This run uses the ASAP7 PDK with modified .lib files. The gates' delay, capacitance and power values were changed, so the results differ from those of the original ASAP7. The other PDK files (.lef, .gds, wire RC) are unchanged.

==> src/rtl/queen_checker_pair_scanner.sv <==
// Walks column pairs (i,j) in scan order, one per cycle, and flags whether
// the two queens share a row or a diagonal.
module pair_scanner #(
  parameter int N = 8,
  parameter int W = $clog2(N)
) (
  input  logic         clk,
  input  logic         rst,
  input  logic         i_clr,
  input  logic         i_adv,
  input  logic [W-1:0] i_row_a,
  input  logic [W-1:0] i_row_b,
  output logic [W-1:0] o_i,
  output logic [W-1:0] o_j,
  output logic         o_last,
  output logic         o_threat
);

  logic [W-1:0] r_i;
  logic [W-1:0] r_j;
  logic [W:0]   w_a;
  logic [W:0]   w_b;
  logic [W:0]   w_row_diff;
  logic [W:0]   w_col_dist;

  // Pair counters: j runs i+1..N-1, then i steps and j restarts at i+1.
  always_ff @(posedge clk) begin
    if (rst || i_clr) begin
      r_i <= {W{1'b0}};
      r_j <= W'(1);
    end else if (i_adv && !o_last) begin
      if (r_j == W'(N - 1)) begin
        r_i <= r_i + W'(1);
        r_j <= r_i + W'(2);
      end else begin
        r_j <= r_j + W'(1);
      end
    end else begin
      r_i <= r_i;
      r_j <= r_j;
    end
  end

  // One extra bit keeps the unsigned magnitude exact for any row pair.
  assign w_a        = {1'b0, i_row_a};
  assign w_b        = {1'b0, i_row_b};
  assign w_row_diff = (w_a >= w_b) ? (w_a - w_b) : (w_b - w_a);
  assign w_col_dist = {1'b0, r_j} - {1'b0, r_i};

  assign o_i      = r_i;
  assign o_j      = r_j;
  assign o_last   = (r_i == W'(N - 2)) && (r_j == W'(N - 1));
  assign o_threat = (i_row_a == i_row_b) || (w_row_diff == w_col_dist);

endmodule

==> config.mk <==
export PLATFORM = asap7
export DESIGN_NAME = pair_scanner
export DESIGN_NICKNAME = d
export VERILOG_FILES = /design/src/rtl/queen_checker_pair_scanner.sv
export SDC_FILE = /design/constraint.sdc
export NUM_CORES = 1
export LEC_CHECK = 0
export BC_NLDM_LIB_FILES = /design/modified/asap7sc7p5t_AO_RVT_FF_nldm_211120.lib /design/modified/asap7sc7p5t_INVBUF_RVT_FF_nldm_220122.lib /design/modified/asap7sc7p5t_OA_RVT_FF_nldm_211120.lib /design/modified/asap7sc7p5t_SIMPLE_RVT_FF_nldm_211120.lib /design/modified/asap7sc7p5t_SEQ_RVT_FF_nldm_220123.lib
export BUFFER_PORTS_ARGS = -buffer_cell BUFx4_ASAP7_75t_R
export CAP_MARGIN = 20
export CORE_UTILIZATION = 45
export CORNER = BC
export CTS_CLUSTER_SIZE = 8
export DETAILED_ROUTE_END_ITERATION = 10
export PLACE_DENSITY = 0.74
export SYNTH_ARGS = -nofsm -noshare
export SYNTH_HDL_FRONTEND = slang
export SYNTH_SLANG_ARGS = --single-unit
==> constraint.sdc <==
# times in ps, capacitances in fF
create_clock -name clk -period 194 [get_ports clk]
set_input_delay 38.8 -clock clk [delete_from_list [all_inputs] [get_ports clk]]
set_output_delay 38.8 -clock clk [all_outputs]
set_load 10 [all_outputs]
==> asap7_excerpts/config.mk <==
# Excerpt of asap7/config.mk
# A value set with ?= is a default, which the design's own settings replace.
export DONT_USE_CELLS          = *x1p*_ASAP7* *xp*_ASAP7*
export DONT_USE_CELLS          += SDF* ICG*
export IO_PLACER_H             ?= M4
export IO_PLACER_V             ?= M5
export MIN_ROUTING_LAYER       ?= M2
export MIN_CLK_ROUTING_LAYER   ?= M4
export MAX_ROUTING_LAYER       ?= M7
==> asap7_excerpts/tech.lef <==
# Excerpt of asap7/lef/asap7_tech_1x_201209.lef
LAYER M1
  TYPE ROUTING ;
  DIRECTION VERTICAL ;
  PITCH 0.036 ;
  WIDTH 0.018 ;
END M1
LAYER M2
  TYPE ROUTING ;
  DIRECTION HORIZONTAL ;
  WIDTH 0.018 ;
  PITCH 0.045 0.036 ;
END M2
LAYER M3
  TYPE ROUTING ;
  DIRECTION VERTICAL ;
  PITCH 0.036 ;
  WIDTH 0.018 ;
END M3
LAYER M4
  TYPE ROUTING ;
  DIRECTION HORIZONTAL ;
  PITCH 0.048 ;
  WIDTH 0.024 ;
END M4
LAYER M5
  TYPE ROUTING ;
  DIRECTION VERTICAL ;
  PITCH 0.048 ;
  WIDTH 0.024 ;
END M5
LAYER M6
  TYPE ROUTING ;
  DIRECTION HORIZONTAL ;
  PITCH 0.064 ;
  WIDTH 0.032 ;
END M6
LAYER M7
  TYPE ROUTING ;
  DIRECTION VERTICAL ;
  PITCH 0.064 ;
  WIDTH 0.032 ;
  TYPE ROUTING ;
  DIRECTION VERTICAL ;
END M7
# Excerpt of asap7/lef/asap7sc7p5t_28_R_1x_220121a.lef
SITE asap7sc7p5t
  CLASS CORE ;
  SIZE 0.054 BY 0.270 ;
END asap7sc7p5t
==> asap7_excerpts/setRC.tcl <==
# Excerpt of asap7/setRC.tcl
# kohm/um and fF/um, for estimates until the routed wires are extracted.
set_layer_rc -layer M2 -resistance 4.62311E-02 -capacitance 1.84542E-01
set_layer_rc -layer M3 -resistance 3.63251E-02 -capacitance 1.53955E-01
set_layer_rc -layer M4 -resistance 2.03083E-02 -capacitance 1.89434E-01
set_layer_rc -layer M5 -resistance 1.93005E-02 -capacitance 1.71593E-01
set_layer_rc -layer M6 -resistance 1.18619E-02 -capacitance 1.76146E-01
set_layer_rc -layer M7 -resistance 1.25311E-02 -capacitance 1.47030E-01
set_wire_rc -signal -resistance 3.23151E-02 -capacitance 1.73323E-01
set_wire_rc -clock -resistance 5.13971E-02 -capacitance 1.44549E-01
==> asap7_excerpts/modified/cells.lib <==
/* Modified .lib (not the original ASAP7 values) */
/* Excerpt of the modified library that the flow read. Cells: for some kinds of gate, the type with
   the most instances after synthesis (run 1). It also covers part of the worst setup path after
   synthesis (run 1). Delay tables are given for some arcs of that path, cut to the rows and columns
   near its slews and loads. Where several tables fit an arc's edges, the slowest sets its delay;
   tables that set no delay on this path are left out. Further tables are examples, with their first
   few index points only. All files have the units and conditions of the first. Everything else is
   left out. */
/* /design/modified/asap7sc7p5t_AO_RVT_FF_nldm_211120.lib (modified) */
library (asap7sc7p5t_AO_RVT_FF_nldm_211120) {
  delay_model : table_lookup;
  capacitive_load_unit (1,ff);
  leakage_power_unit : "1pW";
  time_unit : "1ps";
  voltage_unit : "1V";
  nom_voltage : 0.77;
  lu_table_template (delay_template_7x7_x1) {
    variable_1 : input_net_transition;
    variable_2 : total_output_net_capacitance;
  }
  cell (AO21x1_ASAP7_75t_R) {
    area : 0.08748;
    leakage_power () {
      value : 91.0368;
    }
    pin (Y) {
      direction : output;
      function : "(A1 * A2) + (B)";
      max_capacitance : 46.08;
    }
    pin (A1) {
      direction : input;
      capacitance : 0.545607;
    }
    pin (A2) {
      direction : input;
      capacitance : 0.558072;
    }
    pin (B) {
      direction : input;
      capacitance : 0.558327;
    }
  }
  cell (AO32x1_ASAP7_75t_R) {
    area : 0.11664;
    pin (Y) {
      direction : output;
      function : "(A1 * A2 * A3) + (B1 * B2)";
      max_capacitance : 46.08;
      timing () {
        related_pin : "B2";
        timing_sense : positive_unate;
        timing_type : combinational;
        when : "(A1 * A2 * !A3 * B1)";
        cell_fall (delay_template_7x7_x1) {
          index_1 ("5, 10, 20");
          index_2 ("5.76, 11.52");
          values ( \
            "25.3938, 35.3176", \
            "26.4306, 36.3612", \
            "28.7213, 38.6472" \
          );
        }
      }
    }
    pin (A1) {
      direction : input;
      capacitance : 0.489221;
    }
    pin (A2) {
      direction : input;
      capacitance : 0.413369;
    }
    pin (A3) {
      direction : input;
      capacitance : 0.455354;
    }
    pin (B1) {
      direction : input;
      capacitance : 0.4276;
    }
    pin (B2) {
      direction : input;
      capacitance : 0.389918;
    }
  }
}
/* /design/modified/asap7sc7p5t_INVBUF_RVT_FF_nldm_220122.lib (modified) */
library (asap7sc7p5t_INVBUF_RVT_FF_nldm_211120) {
  lu_table_template (delay_template_7x7_x1) {
    variable_1 : input_net_transition;
    variable_2 : total_output_net_capacitance;
  }
  power_lut_template (power_template_7x7_x1) {
    variable_1 : input_transition_time;
    variable_2 : total_output_net_capacitance;
  }
  cell (BUFx6f_ASAP7_75t_R) {
    area : 0.1458;
    leakage_power () {
      value : 151.339;
    }
    pin (Y) {
      direction : output;
      function : "A";
      max_capacitance : 184.32;
      timing () {
        related_pin : "A";
        timing_sense : positive_unate;
        timing_type : combinational;
        cell_rise (delay_template_7x7_x1) {
          index_1 ("5, 10, 20");
          index_2 ("2.88, 5.76");
          values ( \
            "9.39086, 10.8178", \
            "10.7144, 12.1341", \
            "12.8439, 14.2801" \
          );
        }
      }
    }
    pin (A) {
      direction : input;
      capacitance : 1.09319;
    }
  }
  cell (INVx1_ASAP7_75t_R) {
    area : 0.04374;
    leakage_power () {
      value : 22.179;
    }
    pin (Y) {
      direction : output;
      function : "!A";
      max_capacitance : 46.08;
      timing () {
        related_pin : "A";
        timing_sense : negative_unate;
        timing_type : combinational;
        cell_rise (delay_template_7x7_x1) {
          index_1 ("20, 40");
          index_2 ("0.72, 1.44, 2.88, 5.76, 11.52, 23.04");
          values ( \
            "5.81985, 7.74158, 10.7698, 15.8642, 25.9368, 46.0646", \
            "7.76034, 10.3088, 14.3653, 20.5078, 30.7401, 50.9483" \
          );
        }
      }
      internal_power () {
        related_pin : "A";
        rise_power (power_template_7x7_x1) {
          index_1 ("5, 10, 20");
          index_2 ("0.72, 1.44");
          values ( \
            "0.0827404, 0.085215", \
            "0.0796648, 0.0811541", \
            "0.0807391, 0.0813211" \
          );
        }
      }
    }
    pin (A) {
      direction : input;
      capacitance : 0.69739;
    }
  }
}
/* /design/modified/asap7sc7p5t_OA_RVT_FF_nldm_211120.lib (modified) */
library (asap7sc7p5t_OA_RVT_FF_nldm_211120) {
  lu_table_template (delay_template_7x7_x1) {
    variable_1 : input_net_transition;
    variable_2 : total_output_net_capacitance;
  }
  cell (OA211x2_ASAP7_75t_R) {
    area : 0.11664;
    leakage_power () {
      value : 65.922;
    }
    pin (Y) {
      direction : output;
      function : "(A1 * B * C) + (A2 * B * C)";
      max_capacitance : 92.16;
      timing () {
        related_pin : "A2";
        timing_sense : positive_unate;
        timing_type : combinational;
        cell_fall (delay_template_7x7_x1) {
          index_1 ("5, 10, 20");
          index_2 ("1.44, 2.88");
          values ( \
            "23.5976, 26.5626", \
            "24.971, 27.9242", \
            "28.2137, 31.1673" \
          );
        }
      }
    }
    pin (A1) {
      direction : input;
      capacitance : 0.422109;
    }
    pin (A2) {
      direction : input;
      capacitance : 0.444927;
    }
    pin (B) {
      direction : input;
      capacitance : 0.340873;
    }
    pin (C) {
      direction : input;
      capacitance : 0.348864;
    }
  }
}
/* /design/modified/asap7sc7p5t_SIMPLE_RVT_FF_nldm_211120.lib (modified) */
library (asap7sc7p5t_SIMPLE_RVT_FF_nldm_250407) {
  lu_table_template (delay_template_7x7) {
    variable_1 : input_net_transition;
    variable_2 : total_output_net_capacitance;
  }
  power_lut_template (power_template_7x7) {
    variable_1 : input_transition_time;
    variable_2 : total_output_net_capacitance;
  }
  cell (AND2x2_ASAP7_75t_R) {
    area : 0.08748;
    cell_leakage_power : 57.5754;
    leakage_power () {
      value : 57.5754;
    }
    pin (Y) {
      direction : output;
      function : "(A * B)";
      max_capacitance : 92.16;
    }
    pin (A) {
      direction : input;
      capacitance : 0.51463;
    }
    pin (B) {
      direction : input;
      capacitance : 0.52508;
    }
  }
  cell (AND3x1_ASAP7_75t_R) {
    area : 0.08748;
    pin (Y) {
      direction : output;
      function : "(A * B * C)";
      max_capacitance : 46.08;
      timing () {
        related_pin : "A";
        timing_sense : positive_unate;
        timing_type : combinational;
        cell_fall (delay_template_7x7) {
          index_1 ("20, 40");
          index_2 ("0.72, 1.44, 2.88");
          values ( \
            "9.27985, 10.5706, 12.8878", \
            "11.3996, 12.7413, 15.1093" \
          );
        }
      }
    }
    pin (A) {
      direction : input;
      capacitance : 0.594523;
    }
    pin (B) {
      direction : input;
      capacitance : 0.557327;
    }
    pin (C) {
      direction : input;
      capacitance : 0.587329;
    }
  }
  cell (FAx1_ASAP7_75t_R) {
    area : 0.20412;
    cell_leakage_power : 151.247;
    leakage_power () {
      value : 151.247;
    }
    pin (CON) {
      direction : output;
      function : "(!A * !B) + (!A * !CI) + (!B * !CI)";
      max_capacitance : 46.08;
      timing () {
        related_pin : "B";
        timing_sense : negative_unate;
        timing_type : combinational;
        when : "(A * !CI)";
        cell_fall (delay_template_7x7) {
          index_1 ("20, 40, 80, 160");
          index_2 ("0.72, 1.44, 2.88");
          values ( \
            "13.1705, 15.6396, 20.4133", \
            "16.4874, 19.6814, 25.1598", \
            "20.6871, 24.8586, 32.0138", \
            "25.9635, 31.3042, 40.7263" \
          );
        }
      }
    }
    pin (SN) {
      direction : output;
      function : "(A * B * !CI) + (A * !B * CI) + (!A * B * CI) + (!A * !B * !CI)";
      max_capacitance : 46.08;
      timing () {
        related_pin : "CI";
        timing_sense : non_unate;
        timing_type : combinational;
        cell_fall (delay_template_7x7) {
          index_1 ("5, 10");
          index_2 ("0.72, 1.44, 2.88, 5.76");
          values ( \
            "21.001, 28.3078, 42.7216, 71.2761", \
            "22.1104, 29.4586, 43.9222, 72.5509" \
          );
        }
      }
    }
    pin (A) {
      direction : input;
      capacitance : 1.85938;
    }
    pin (B) {
      direction : input;
      capacitance : 2.0402;
    }
    pin (CI) {
      direction : input;
      capacitance : 1.50267;
    }
  }
  cell (NAND2x1_ASAP7_75t_R) {
    area : 0.08748;
    cell_leakage_power : 56.2276;
    leakage_power () {
      value : 56.2276;
    }
    pin (Y) {
      direction : output;
      function : "(!A) + (!B)";
      max_capacitance : 46.08;
      timing () {
        related_pin : "A";
        timing_sense : negative_unate;
        timing_type : combinational;
        cell_rise (delay_template_7x7) {
          index_1 ("5, 10");
          index_2 ("0.72, 1.44");
          values ( \
            "8.29779, 10.4402", \
            "10.0516, 12.2068" \
          );
        }
      }
    }
    pin (A) {
      direction : input;
      capacitance : 0.981872;
    }
    pin (B) {
      direction : input;
      capacitance : 0.9833;
    }
  }
  cell (NOR2x1_ASAP7_75t_R) {
    area : 0.08748;
    cell_leakage_power : 44.4967;
    leakage_power () {
      value : 44.4967;
    }
    pin (Y) {
      direction : output;
      function : "(!A * !B)";
      max_capacitance : 46.08;
      timing () {
        related_pin : "A";
        timing_sense : negative_unate;
        timing_type : combinational;
        cell_rise (delay_template_7x7) {
          index_1 ("5, 10");
          index_2 ("0.72, 1.44");
          values ( \
            "5.83477, 7.45926", \
            "6.88282, 8.55916" \
          );
        }
      }
    }
    pin (A) {
      direction : input;
      capacitance : 1.24196;
    }
    pin (B) {
      direction : input;
      capacitance : 1.25878;
    }
  }
  cell (OR4x1_ASAP7_75t_R) {
    area : 0.10206;
    cell_leakage_power : 40.9741;
    leakage_power () {
      value : 40.9741;
    }
    pin (Y) {
      direction : output;
      function : "(A) + (B) + (C) + (D)";
      max_capacitance : 46.08;
      timing () {
        related_pin : "A";
        timing_sense : positive_unate;
        timing_type : combinational;
        cell_rise (delay_template_7x7) {
          index_1 ("5, 10, 20");
          index_2 ("0.72, 1.44");
          values ( \
            "9.96841, 12.0266", \
            "11.3927, 13.4534", \
            "13.3561, 15.4579" \
          );
        }
      }
    }
    pin (A) {
      direction : input;
      capacitance : 0.571529;
    }
    pin (B) {
      direction : input;
      capacitance : 0.533871;
    }
    pin (C) {
      direction : input;
      capacitance : 0.532731;
    }
    pin (D) {
      direction : input;
      capacitance : 0.548485;
    }
  }
  cell (XNOR2x2_ASAP7_75t_R) {
    area : 0.16038;
    cell_leakage_power : 86.4444;
    leakage_power () {
      value : 86.4444;
    }
    pin (Y) {
      direction : output;
      function : "(A * B) + (!A * !B)";
      max_capacitance : 92.16;
      timing () {
        related_pin : "A";
        timing_sense : non_unate;
        timing_type : combinational;
        cell_rise (delay_template_7x7) {
          index_1 ("5, 10");
          index_2 ("1.44, 2.88");
          values ( \
            "19.6985, 21.8526", \
            "20.7962, 22.9553" \
          );
        }
      }
      internal_power () {
        related_pin : "B";
        rise_power (power_template_7x7) {
          index_1 ("5, 10, 20");
          index_2 ("1.44, 2.88, 5.76");
          values ( \
            "1.02501, 1.04118, 1.05491", \
            "1.01522, 1.03042, 1.04499", \
            "1.00928, 1.02479, 1.0395" \
          );
        }
      }
    }
    pin (A) {
      direction : input;
      capacitance : 1.23375;
    }
    pin (B) {
      direction : input;
      capacitance : 1.15635;
    }
  }
}
/* /design/modified/asap7sc7p5t_SEQ_RVT_FF_nldm_220123.lib (modified) */
library (asap7sc7p5t_SEQ_RVT_FF_nldm_220123) {
  lu_table_template (delay_template_7x7) {
    variable_1 : input_net_transition;
    variable_2 : total_output_net_capacitance;
  }
  power_lut_template (passive_power_template_7x1) {
    variable_1 : input_transition_time;
  }
  cell (DFFHQNx1_ASAP7_75t_R) {
    area : 0.2916;
    leakage_power () {
      value : 87.4048;
    }
    pin (QN) {
      direction : output;
      function : "IQN";
      max_capacitance : 46.08;
      timing () {
        related_pin : "CLK";
        timing_sense : non_unate;
        timing_type : rising_edge;
        cell_fall (delay_template_7x7) {
          index_1 ("5, 10");
          index_2 ("1.44, 2.88, 5.76");
          values ( \
            "31.8522, 36.9933, 44.8787", \
            "33.2122, 38.3545, 46.2391" \
          );
        }
      }
    }
    pin (CLK) {
      direction : input;
      capacitance : 0.485469;
      internal_power () {
        when : "(!D * !QN)";
        fall_power (passive_power_template_7x1) {
          index_1 ("5, 10, 20");
          values ( \
            "0.605849, 0.600958, 0.596606" \
          );
        }
      }
    }
    pin (D) {
      direction : input;
      capacitance : 0.577855;
    }
    ff (IQN,IQNN) {
      clocked_on : "CLK";
      next_state : "!D";
    }
  }
}
Results with the modified .lib:
Use of the excerpt's cells after synthesis (run 1) --
Cells by type:
- INVx1 | count 14, total area 0.612 µm²
- DFFHQNx1 | count 6, total area 1.750 µm²
- XNOR2x2 | count 5, total area 0.802 µm²
- OA211x2 | count 5, total area 0.583 µm²
- AND2x2 | count 5, total area 0.437 µm²
- NAND2x1 | count 4, total area 0.350 µm²
- OR4x1 | count 3, total area 0.306 µm²
- AO21x1 | count 3, total area 0.262 µm²
- FAx1 | count 2, total area 0.408 µm²
- BUFx6f | count 2, total area 0.292 µm²
- AND3x1 | count 2, total area 0.175 µm²
- NOR2x1 | count 2, total area 0.175 µm²
- AO32x1 | count 1, total area 0.117 µm²
- other types (12) | count 19, total area 2.129 µm²
- total | count 73, total area 8.398 µm²

Slew, load and delay along the worst setup path after synthesis (run 1) --
No wires, ideal clock.
Launch: path type flip-flop to output port, launch clock arrival 0.0 ps
Arc by arc:
- DFFHQNx1 | pins CLK -> QN, edges rise -> fall, slew at the input 0.0 ps, load capacitance 3.35 fF, cell delay 36.9 ps, arrival at the output 36.9 ps
- INVx1 | pins A -> Y, edges fall -> rise, slew at the input 24.0 ps, load capacitance 12.58 fF, cell delay 28.7 ps, arrival at the output 65.7 ps
- FAx1 | pins B -> CON, edges rise -> fall, slew at the input 51.4 ps, load capacitance 0.70 fF, cell delay 17.6 ps, arrival at the output 83.2 ps
- INVx1 | pins A -> Y, edges fall -> rise, slew at the input 21.2 ps, load capacitance 1.50 fF, cell delay 8.0 ps, arrival at the output 91.3 ps
- FAx1 | pins CI -> SN, edges rise -> fall, slew at the input 9.7 ps, load capacitance 1.68 fF, cell delay 31.9 ps, arrival at the output 123.1 ps
- AND3x1 | pins A -> Y, edges fall -> fall, slew at the input 28.1 ps, load capacitance 0.44 fF, cell delay 9.6 ps, arrival at the output 132.8 ps
- OA211x2 | pins A2 -> Y, edges fall -> fall, slew at the input 3.5 ps, load capacitance 0.39 fF, cell delay 21.0 ps, arrival at the output 153.8 ps
- AO32x1 | pins B2 -> Y, edges fall -> fall, slew at the input 9.1 ps, load capacitance 10.00 fF, cell delay 33.6 ps, arrival at the output 187.3 ps
At the end point: arrival time 187.3 ps, required time 155.2 ps, setup slack -32.1 ps

Results with the modified .lib:
==> impl_metrics.ini, run 1 <==
[clock_tree]
cts_tree = built
htreeDepth = 1
clk_pin_slew_ps = 8
clkSinkCount = 6
cts_root_buffer = BUFx2
clk_path_buf_depth = 2
cts_buffers = 3
clk_latency_ps = 21

[pwr]
p_int_uw = 77.1
ir_drop_mv = 2.40
power.share.clock_pct = 25.8
p_sw_uw = 39.9
power_density_nw_per_um2 = 9970
cellLeakagePower_nw = 5.73
power_frac_comb_pct = 39.3
p_sw_share_pct = 34.1
pwr-share-seq_pct = 34.9

[logic_synthesis]
synth_fa_ha_area_share_pct = 7.99
syn_area_um2 = 8.40
ys_top_cells_by_area = DFFHQNx1, XNOR2x2, INVx1
ys_seq_area_share_pct = 20.8
yosysTopAreaCell = DFFHQNx1
synth-simple-area-share_pct = 24.5
syn_nets = 85
synth_compound_area_share_pct = 18.6
synth_xor_area_share_pct = 13.4
synth_cells = 73
syn_area_per_cell_um2 = 0.115
yosys_warnings = 1
synth_comb_area_leader = simple AND/OR/NAND/NOR gates
synth_top_cell_area_share_pct = 20.8
synth_cell_types = 25
synth-seq-cells = 6

[placed_design]
place.gp.congestion = 0.463
numPortBuffers = 17
place_hpwl_um = 129
placedCellCount = 124

[grt]
grt_max_degree = 7
grt.overflow.total = 0
grt_pass1_wl_um = 259
grt_pass1_vias = 675
grt_use_total_pct = 5.04

[final_layout]
layout-drive-gt1-share_pct = 60.2
nets = 112
syn_to_final_growth_pct = 39.8
diodes = 0
layout.cells.non_filler = 128

[timing]
drv_slew = 0
setup_tns_ps = -38.2
fin_crit_sh_pct = 120
setup_viol = 1
worstMarginPinSlew_ps = 25.7
clock_skew_ps = 0.987
fmax_mhz = 4310
timing.final.ws_setup_ps = -38.2
hold_violations = 0
slew-limit-headroom_pct = 92.0
finalCriticalPeriod_ps = 232
rsz0062_at_grt = true
whs_ps = 35.2

[routing]
wirelength_um = 146
m2_length_um = 57
drt-vias-per-instance = 5.11
post_drt_wl_per_cell_um = 1.14
drc = 0
drt_first_pass_iters = 2
antenna_left = 0
m3WireLength_um = 66
num_vias = 654
m4_length_um = 12
drt_iter0_drc = 17

[setup_path]
crit_type = reg2out
end_kind = output pin
worstPathRequired_ps = 155
crit_path_start_kind = flop
cp_max_fo = 3
crit_arrival_ps = 193

[die]
die_w_um = 6.32
fp.dieH_um = 6.32
rows = 15
ioPinCount = 18
die_area_um2 = 39.9
coreArea_um2 = 17.3
start_util_pct = 48.6

[status]
status = complete, but fails checks
violations = setup timing

[run]
cap_violations = 0

[hold_path]
hold_class = in2reg
[sequential cells by signal, summed over array words and instances, names as in the netlist]
register	flops
o_i	3
o_j	3
[cells by family (layout without fill, tap and decap cells)]
| family | Yosys count | in the layout |
|---|---|---|
| AND/OR/NAND/NOR | 22 | 22 |
| buffers and inverters | 20 | 45 |
| AO/OA/AOI/OAI | 14 | 14 |
| XOR/XNOR | 7 | 7 |
| flip-flops | 6 | 6 |
| adder cells (fa/ha/maj) | 4 | 4 |
[power by group through the flow]
stage / Sequential (mW) / Combinational, mW / Clock (mW)
final: 0.0409 / 0.0460 / 0.0302
after global routing: 0.0408 / 0.0480 / 0.0329
after CTS: 0.0409 / 0.0463 / 0.0306
after detailed placement: 0.0417 / 0.0451 / 0
after global placement: 0.0416 / 0.0447 / 0
after floorplan: 0.0422 / 0.0313 / 0
[cell usage after synthesis, drive strengths merged]
| cell type | number |
|---|---|
| AO32 | 1 |
| AND3 | 2 |
| INV | 16 |
| NOR2 | 3 |
| XOR2 | 2 |
| NAND2 | 4 |
| AND2 | 5 |
| OR2 | 2 |
| OR3 | 3 |
| AO22 | 1 |
| BUF | 4 |
| OA211 | 5 |
| DFFHQN | 6 |
| MAJ | 2 |
| OAI21 | 2 |
| AO21 | 3 |
| XNOR2 | 5 |
| FA | 2 |
| AOI21 | 2 |
| OR4 | 3 |
[worst paths after layout]
check,from,end,slack (ps),cells past startpoint
worst min-delay path,i_clr,o_i[1],35,3
worst max register to register,o_j[0],o_i[2],30,7
worst max-delay path,o_i[0],o_threat,-38,10
worst min register to register,o_i[0],o_i[0],53,2
[layout make-up]
type                    instances  area [um^2]
fillers                       113         5.54
multi-input cells              47         5.48
repair buffers                 26         2.57
flip-flops and latches          6         1.76
well taps                      30        0.875
inverters                      16        0.831
clock buffers                   3        0.219
[metrics by stage]
stage	cell area, um^2	util [%]	total power, mW	setup slack [ps]
final	11.7	67.9	0.117	-38.2
after CTS	11.6	67.4	0.118	-39.4
after floorplan	8.50	-	0.0734	-14.8
after global placement	11.4	65.8	0.0864	-26.0
after detailed placement	11.4	65.8	0.0867	-26.3
after global routing	11.7	67.9	0.122	-45.0
[repair_timing]
action | CTS | global route
setup buffers | 0 | 1
cloned | 0 | 0
hold buffers | 0 | 0
pin swaps | 1 | 0
resized for setup | 3 | 0
endpoints found under the setup margin | 1 | 2
[routing by layer]
metal,vias to the layer above,global-route usage [%],part of all wire [%]
M4,13,2.58,8.2
M6,0,0,0
M5,0,3.27,6.8
M2,332,9.89,39
M1,280,-,-
M7,-,0,0
M3,29,9.23,45
[cell usage in the layout (no fill, tap or decap)]
| cell | netlist | routed |
|---|---|---|
| MAJx2 | 2 | 2 |
| BUFx6f | 2 | 1 |
| INVx3 | 1 | 2 |
| BUFx4 | 0 | 16 |
| BUFx3 | 0 | 9 |
| BUFx2 | 2 | 3 |
| AO21x1 | 3 | 3 |
| AOI21x1 | 2 | 2 |
| DFFHQNx1 | 6 | 5 |
| NAND2x1 | 4 | 3 |
| OR4x1 | 3 | 3 |
| AO32x2 | 0 | 1 |
| INVx1 | 14 | 13 |
| OAI21x1 | 2 | 2 |
| AO22x1 | 1 | 1 |
| OR3x2 | 2 | 2 |
| OA211x2 | 5 | 5 |
| FAx1 | 2 | 2 |
| XOR2x2 | 2 | 2 |
| AND3x1 | 2 | 2 |
| AND2x2 | 5 | 5 |
| NOR2x1 | 2 | 2 |
| DFFHQNx2 | 0 | 1 |
| OR3x1 | 1 | 1 |
| NAND2x2 | 0 | 1 |
| NOR2x2 | 1 | 1 |
| OR2x2 | 2 | 2 |
| INVx6 | 1 | 1 |
| XNOR2x2 | 5 | 5 |
[worst max-delay path: stages, from the launching register on]
cell and delay (ps):
DFFHQNx2 43, INVx6 6, NAND2x2 6, FAx1 12
INVx1 8, FAx1 22, BUFx3 13, AND3x1 6
OA211x2 21, AO32x2 19, BUFx6f 13
No activity file was read; power rests on OpenSTA's default activity.
==> run 2: changes to the inputs <==
Settings changed: CTS_BUF_LIST set to BUFx8_ASAP7_75t_R, REMOVE_ABC_BUFFERS set to 1.
Results with the modified .lib:
==> impl_metrics.ini, run 2 (synthesis gave the netlist of run 1 again) <==
[timing]
clock_skew_ps = 0.349
drv_slew = 0
worstMarginPinSlew_ps = 25.5
rsz0062_at_grt = true
whs_ps = 30.7
finalCriticalPeriod_ps = 235
setup_viol = 1
timing.final.ws_setup_ps = -40.6
slew-limit-headroom_pct = 92.0
fmax_mhz = 4260
hold_violations = 0
fin_crit_sh_pct = 121

[setup_path]
crit_path_start = o_i[0]
crit_arrival_ps = 196
endpoint = o_threat
crit_path_start_kind = flop
ff2ff_path_depth = 7
cp_max_fo = 2
worstPathRequired_ps = 155
crit_type = reg2out
r2r-start = o_j[0]
reg2reg_to = o_i[2]
end_kind = output pin
reg2reg_slack_ps = 28

[pwr]
power_frac_comb_pct = 29.9
p_sw_uw = 42.2
ir_drop_mv = 3.53
p_sw_share_pct = 27.2
power_density_nw_per_um2 = 12500
pwr-share-seq_pct = 26.4
cellLeakagePower_nw = 6.16
p_total_uw = 155
p_int_uw = 113
power.share.clock_pct = 43.7

[routing]
post_drt_wl_per_cell_um = 1.20
wirelength_um = 156
antenna_left = 0
drc = 0
num_vias = 676
drt_iter0_drc = 11
drt_first_pass_iters = 2
drt-vias-per-instance = 5.20

[final_layout]
final_cell_mix = BUFx4, INVx1, BUFx3
final_common_cell = BUFx4
fin_area_um2 = 12.3
nets = 114
diodes = 0
syn_to_final_growth_pct = 46.9
layout-drive-gt1-share_pct = 59.0

[clock_tree]
cts_tree = built
htreeDepth = 1
clk_latency_ps = 25
cts_buffers = 3
clk_pin_slew_ps = 6
hold_buffers = 0
clk_path_buf_depth = 2
cts_root_buffer = BUFx8
clkSinkCount = 6

[placed_design]
place.gp.congestion = 0.473
placed_area_um2 = 11.4
numPortBuffers = 17
place_hpwl_um = 138

[die]
coreArea_um2 = 17.3
rows = 15
die_area_um2 = 39.9
fp.dieH_um = 6.32
start_util_pct = 48.6
ioPinCount = 18
die_w_um = 6.32

[run]
cap_violations = 0

[grt]
grt.overflow.total = 0
grt_max_degree = 7
grt_pass1_wl_um = 278
grt_use_total_pct = 5.29
grt_pass1_vias = 719

[hold_path]
hold_class = in2reg
hold_depth = 3

[status]
status = complete, but fails checks
violations = setup timing
==> run 2: cell count changes in the layout (fill, tap and decap cells not counted), sizes merged <==
cell  before  now
BUF       29   31
==> run 2: per-stage QoR <==
stage | utilization, % | TNS, ps | setup slack (ps) | instances
after floorplan | - | -35.5 | -35.5 | 69
after global placement | 66.2 | -23.4 | -23.4 | 126
after detailed placement | 66.2 | -23.9 | -23.9 | 126
after CTS | 70.0 | -41.0 | -41.0 | 129
after global routing | 71.4 | -46.8 | -46.8 | 130
final | 71.4 | -40.6 | -40.6 | 130
==> run 2: layout make-up <==
| cell class | instances | area [um^2] |
|---|---|---|
| timing repair buffer | 28 | 2.90 |
| fill | 107 | 4.94 |
| tap | 30 | 0.875 |
| inverter | 16 | 0.802 |
| sequential | 6 | 1.76 |
| multi-input combinational | 47 | 5.47 |
| clock buffer | 3 | 0.525 |
==> run 2: power by group through the flow <==
stage	clock network (mW)	registers (mW)	logic, mW
after global placement	0	0.0413	0.0450
after global routing	0.0702	0.0409	0.0481
after floorplan	0	0.0419	0.0303
after CTS	0.0686	0.0409	0.0464
final	0.0676	0.0409	0.0462
after detailed placement	0	0.0414	0.0452
==> run 2: repair_timing <==
action | in CTS | in global routing
resized for setup | 5 | 2
setup endpoints to repair | 2 | 2
setup buffers | 0 | 1
pin swaps | 4 | 2
gates cloned | 0 | 0
hold endpoints to repair | 0 | 0
==> run 2: worst min path at each step <==
stage,from,to,slack (ps)
after floorplan,i_clr,o_i[1],42
after global placement,o_i[0],o_i[0],52
after detailed placement,o_i[0],o_i[0],53
after CTS,i_clr,o_i[1],31
after global routing,i_clr,o_i[1],31
final,i_clr,o_i[1],31
==> run 2: critical path, cell delays in order (launching register included) <==
cell and delay (ps):
DFFHQNx2 43, INVx6 5, NAND2x2 6, FAx1 12
INVx1 8, FAx1 22, BUFx3 13, AND3x1 6
OA211x2 21, AO32x1 17, BUFx6f 13
==> run 2: layer usage <==
metal	wire, um	share of wire, %	global-route usage (%)
M2	54	35	9.60
M7	0	0	0
M3	79	51	10.9
M5	11	7.1	2.63
M4	11	7.1	2.78
M6	0	0	0
==> run 3: changes to the inputs <==
Settings changed: CORE_UTILIZATION 45 to 30, PLACE_DENSITY 0.74 to not set, SKIP_LAST_GASP set to 1.
Results with the modified .lib:
==> impl_metrics.ini, run 3 (synthesis gave the netlist of run 1 again) <==
[timing]
setup_viol = 1
worstMarginPinSlew_ps = 26.9
clock_skew_ps = 0.442
timing.final.ws_setup_ps = -40.2
fmax_mhz = 4270
fin_crit_sh_pct = 121
finalCriticalPeriod_ps = 234
hold_violations = 0
rsz0062_at_grt = true
slew-limit-headroom_pct = 91.6
drv_slew = 0

[setup_path]
worstPathRequired_ps = 155
cp_num_buf_inv = 4
critPathMaxStageDelay_ps = 43
end_kind = output pin
crit_type = reg2out
cp_max_fo = 2
crit_path_start_kind = flop
path_cells = INVx6 > NAND2x2 > FAx1 > INVx1 > FAx1 > BUFx3 > AND3x1 > OA211x2 > AO32x1 > BUFx6f
crit_arrival_ps = 195
critPathSlowestCell = DFFHQNx2
cp_common_cell = FAx1
crit_family = flip-flops

[routing]
drt-vias-per-instance = 4.83
drt_iter0_drc = 6
num_vias = 667
wirelength_um = 155
drc = 0
drt_first_pass_iters = 2
post_drt_wl_per_cell_um = 1.12
antenna_left = 0

[grt]
grt_max_degree = 7
grt_use_total_pct = 4.30
grt_pass1_wl_um = 282
grt.overflow.total = 0
grt_pass1_vias = 735

[placed_design]
pre_cts_ws_ps = -23.7
placed_area_um2 = 11.7
placedCellCount = 134
numPortBuffers = 17
place.gp.congestion = 0.490
place_hpwl_um = 133

[clock_tree]
htreeDepth = 1
cts_root_buffer = BUFx8
hold_buffers = 0
clk_latency_ps = 26
clk_path_buf_depth = 2
clk_pin_slew_ps = 6
clkSinkCount = 6
cts_buffers = 3
cts_tree = built

[run]
cap_violations = 0

[pwr]
cellLeakagePower_nw = 6.16
power_density_nw_per_um2 = 12300
p_total_uw = 155
ir_drop_mv = 4.71

[final_layout]
post-route-util_pct = 46.8
fin_area_um2 = 12.6
layout-drive-gt1-share_pct = 59.0
diodes = 0
final_common_cell = BUFx4
nets = 114
layout.cells.non_filler = 138
final_cell_mix = BUFx4, INVx1, BUFx3
syn_to_final_growth_pct = 49.7

[die]
rows = 19
start_util_pct = 31.3
die_area_um2 = 53.1
ioPinCount = 18
fp.dieH_um = 7.29
die_w_um = 7.29
coreArea_um2 = 26.9

[status]
violations = setup timing
status = complete, but fails checks

[hold_path]
hold_class = in2reg
run 3: cell counts in the layout (fill, tap and decap cells not counted):
No cell type changed its count.
run 3: layer usage:
metal | track usage (%) | wire length [um] | vias to the layer above
M6 | 0 | 0 | 0
M7 | 0 | 0 | -
M5 | 2.57 | 11 | 0
M3 | 9.62 | 82 | 28
M4 | 1.87 | 11 | 14
M2 | 6.92 | 49 | 341
M1 | - | - | 284
run 3: cell type report:
| cell class | count | area, um^2 |
|---|---|---|
| Timing Repair Buffer | 28 | 2.90 |
| Inverter | 16 | 0.802 |
| Tap cell | 38 | 1.11 |
| Sequential cell | 6 | 1.76 |
| Clock buffer | 3 | 0.525 |
| Multi-Input combinational cell | 47 | 5.47 |
| Fill cell | 159 | 14.3 |
run 3: worst register-to-register path, delay by kind of cell, from the launching register on:
family / cells / stage delay [ps]
DFF: 1 / 37
buffers and inverters: 2 / 23
xor gates and xnor gates: 1 / 21
and+or+nand+nor: 4 / 75
run 3: power breakdown:
| part | switching (mW) | internal, mW | total [mW] |
|---|---|---|---|
| clock | 0.0180 | 0.0501 | 0.0681 |
| sequential | 0.000664 | 0.0402 | 0.0408 |
| combinational | 0.0237 | 0.0223 | 0.0460 |
run 3: final timing paths:
kind | startpoint | to | slack [ps] | depth (start not counted)
max | o_i[0] | o_threat | -40 | 10
min | i_clr | o_i[1] | 31 | 3
max reg2reg | o_j[0] | o_i[2] | 30 | 7
min reg2reg | o_i[1] | o_i[1] | 54 | 3
run 3: per-stage QoR:
step,hold slack (ps),TNS (ps)
after global routing,31.2,-47.1
after CTS,31.0,-39.7
final,30.8,-40.2
after floorplan,41.7,-35.5
after global placement,52.1,-23.8
after detailed placement,53.2,-23.7
run 3: repair_timing:
action / 4_1_cts / 5_1_grt
setup buffers: 2 / 0
cloned: 0 / 0
gates resized for setup: 7 / 0
pin swaps: 5 / 0
endpoints found under the setup margin: 2 / 1
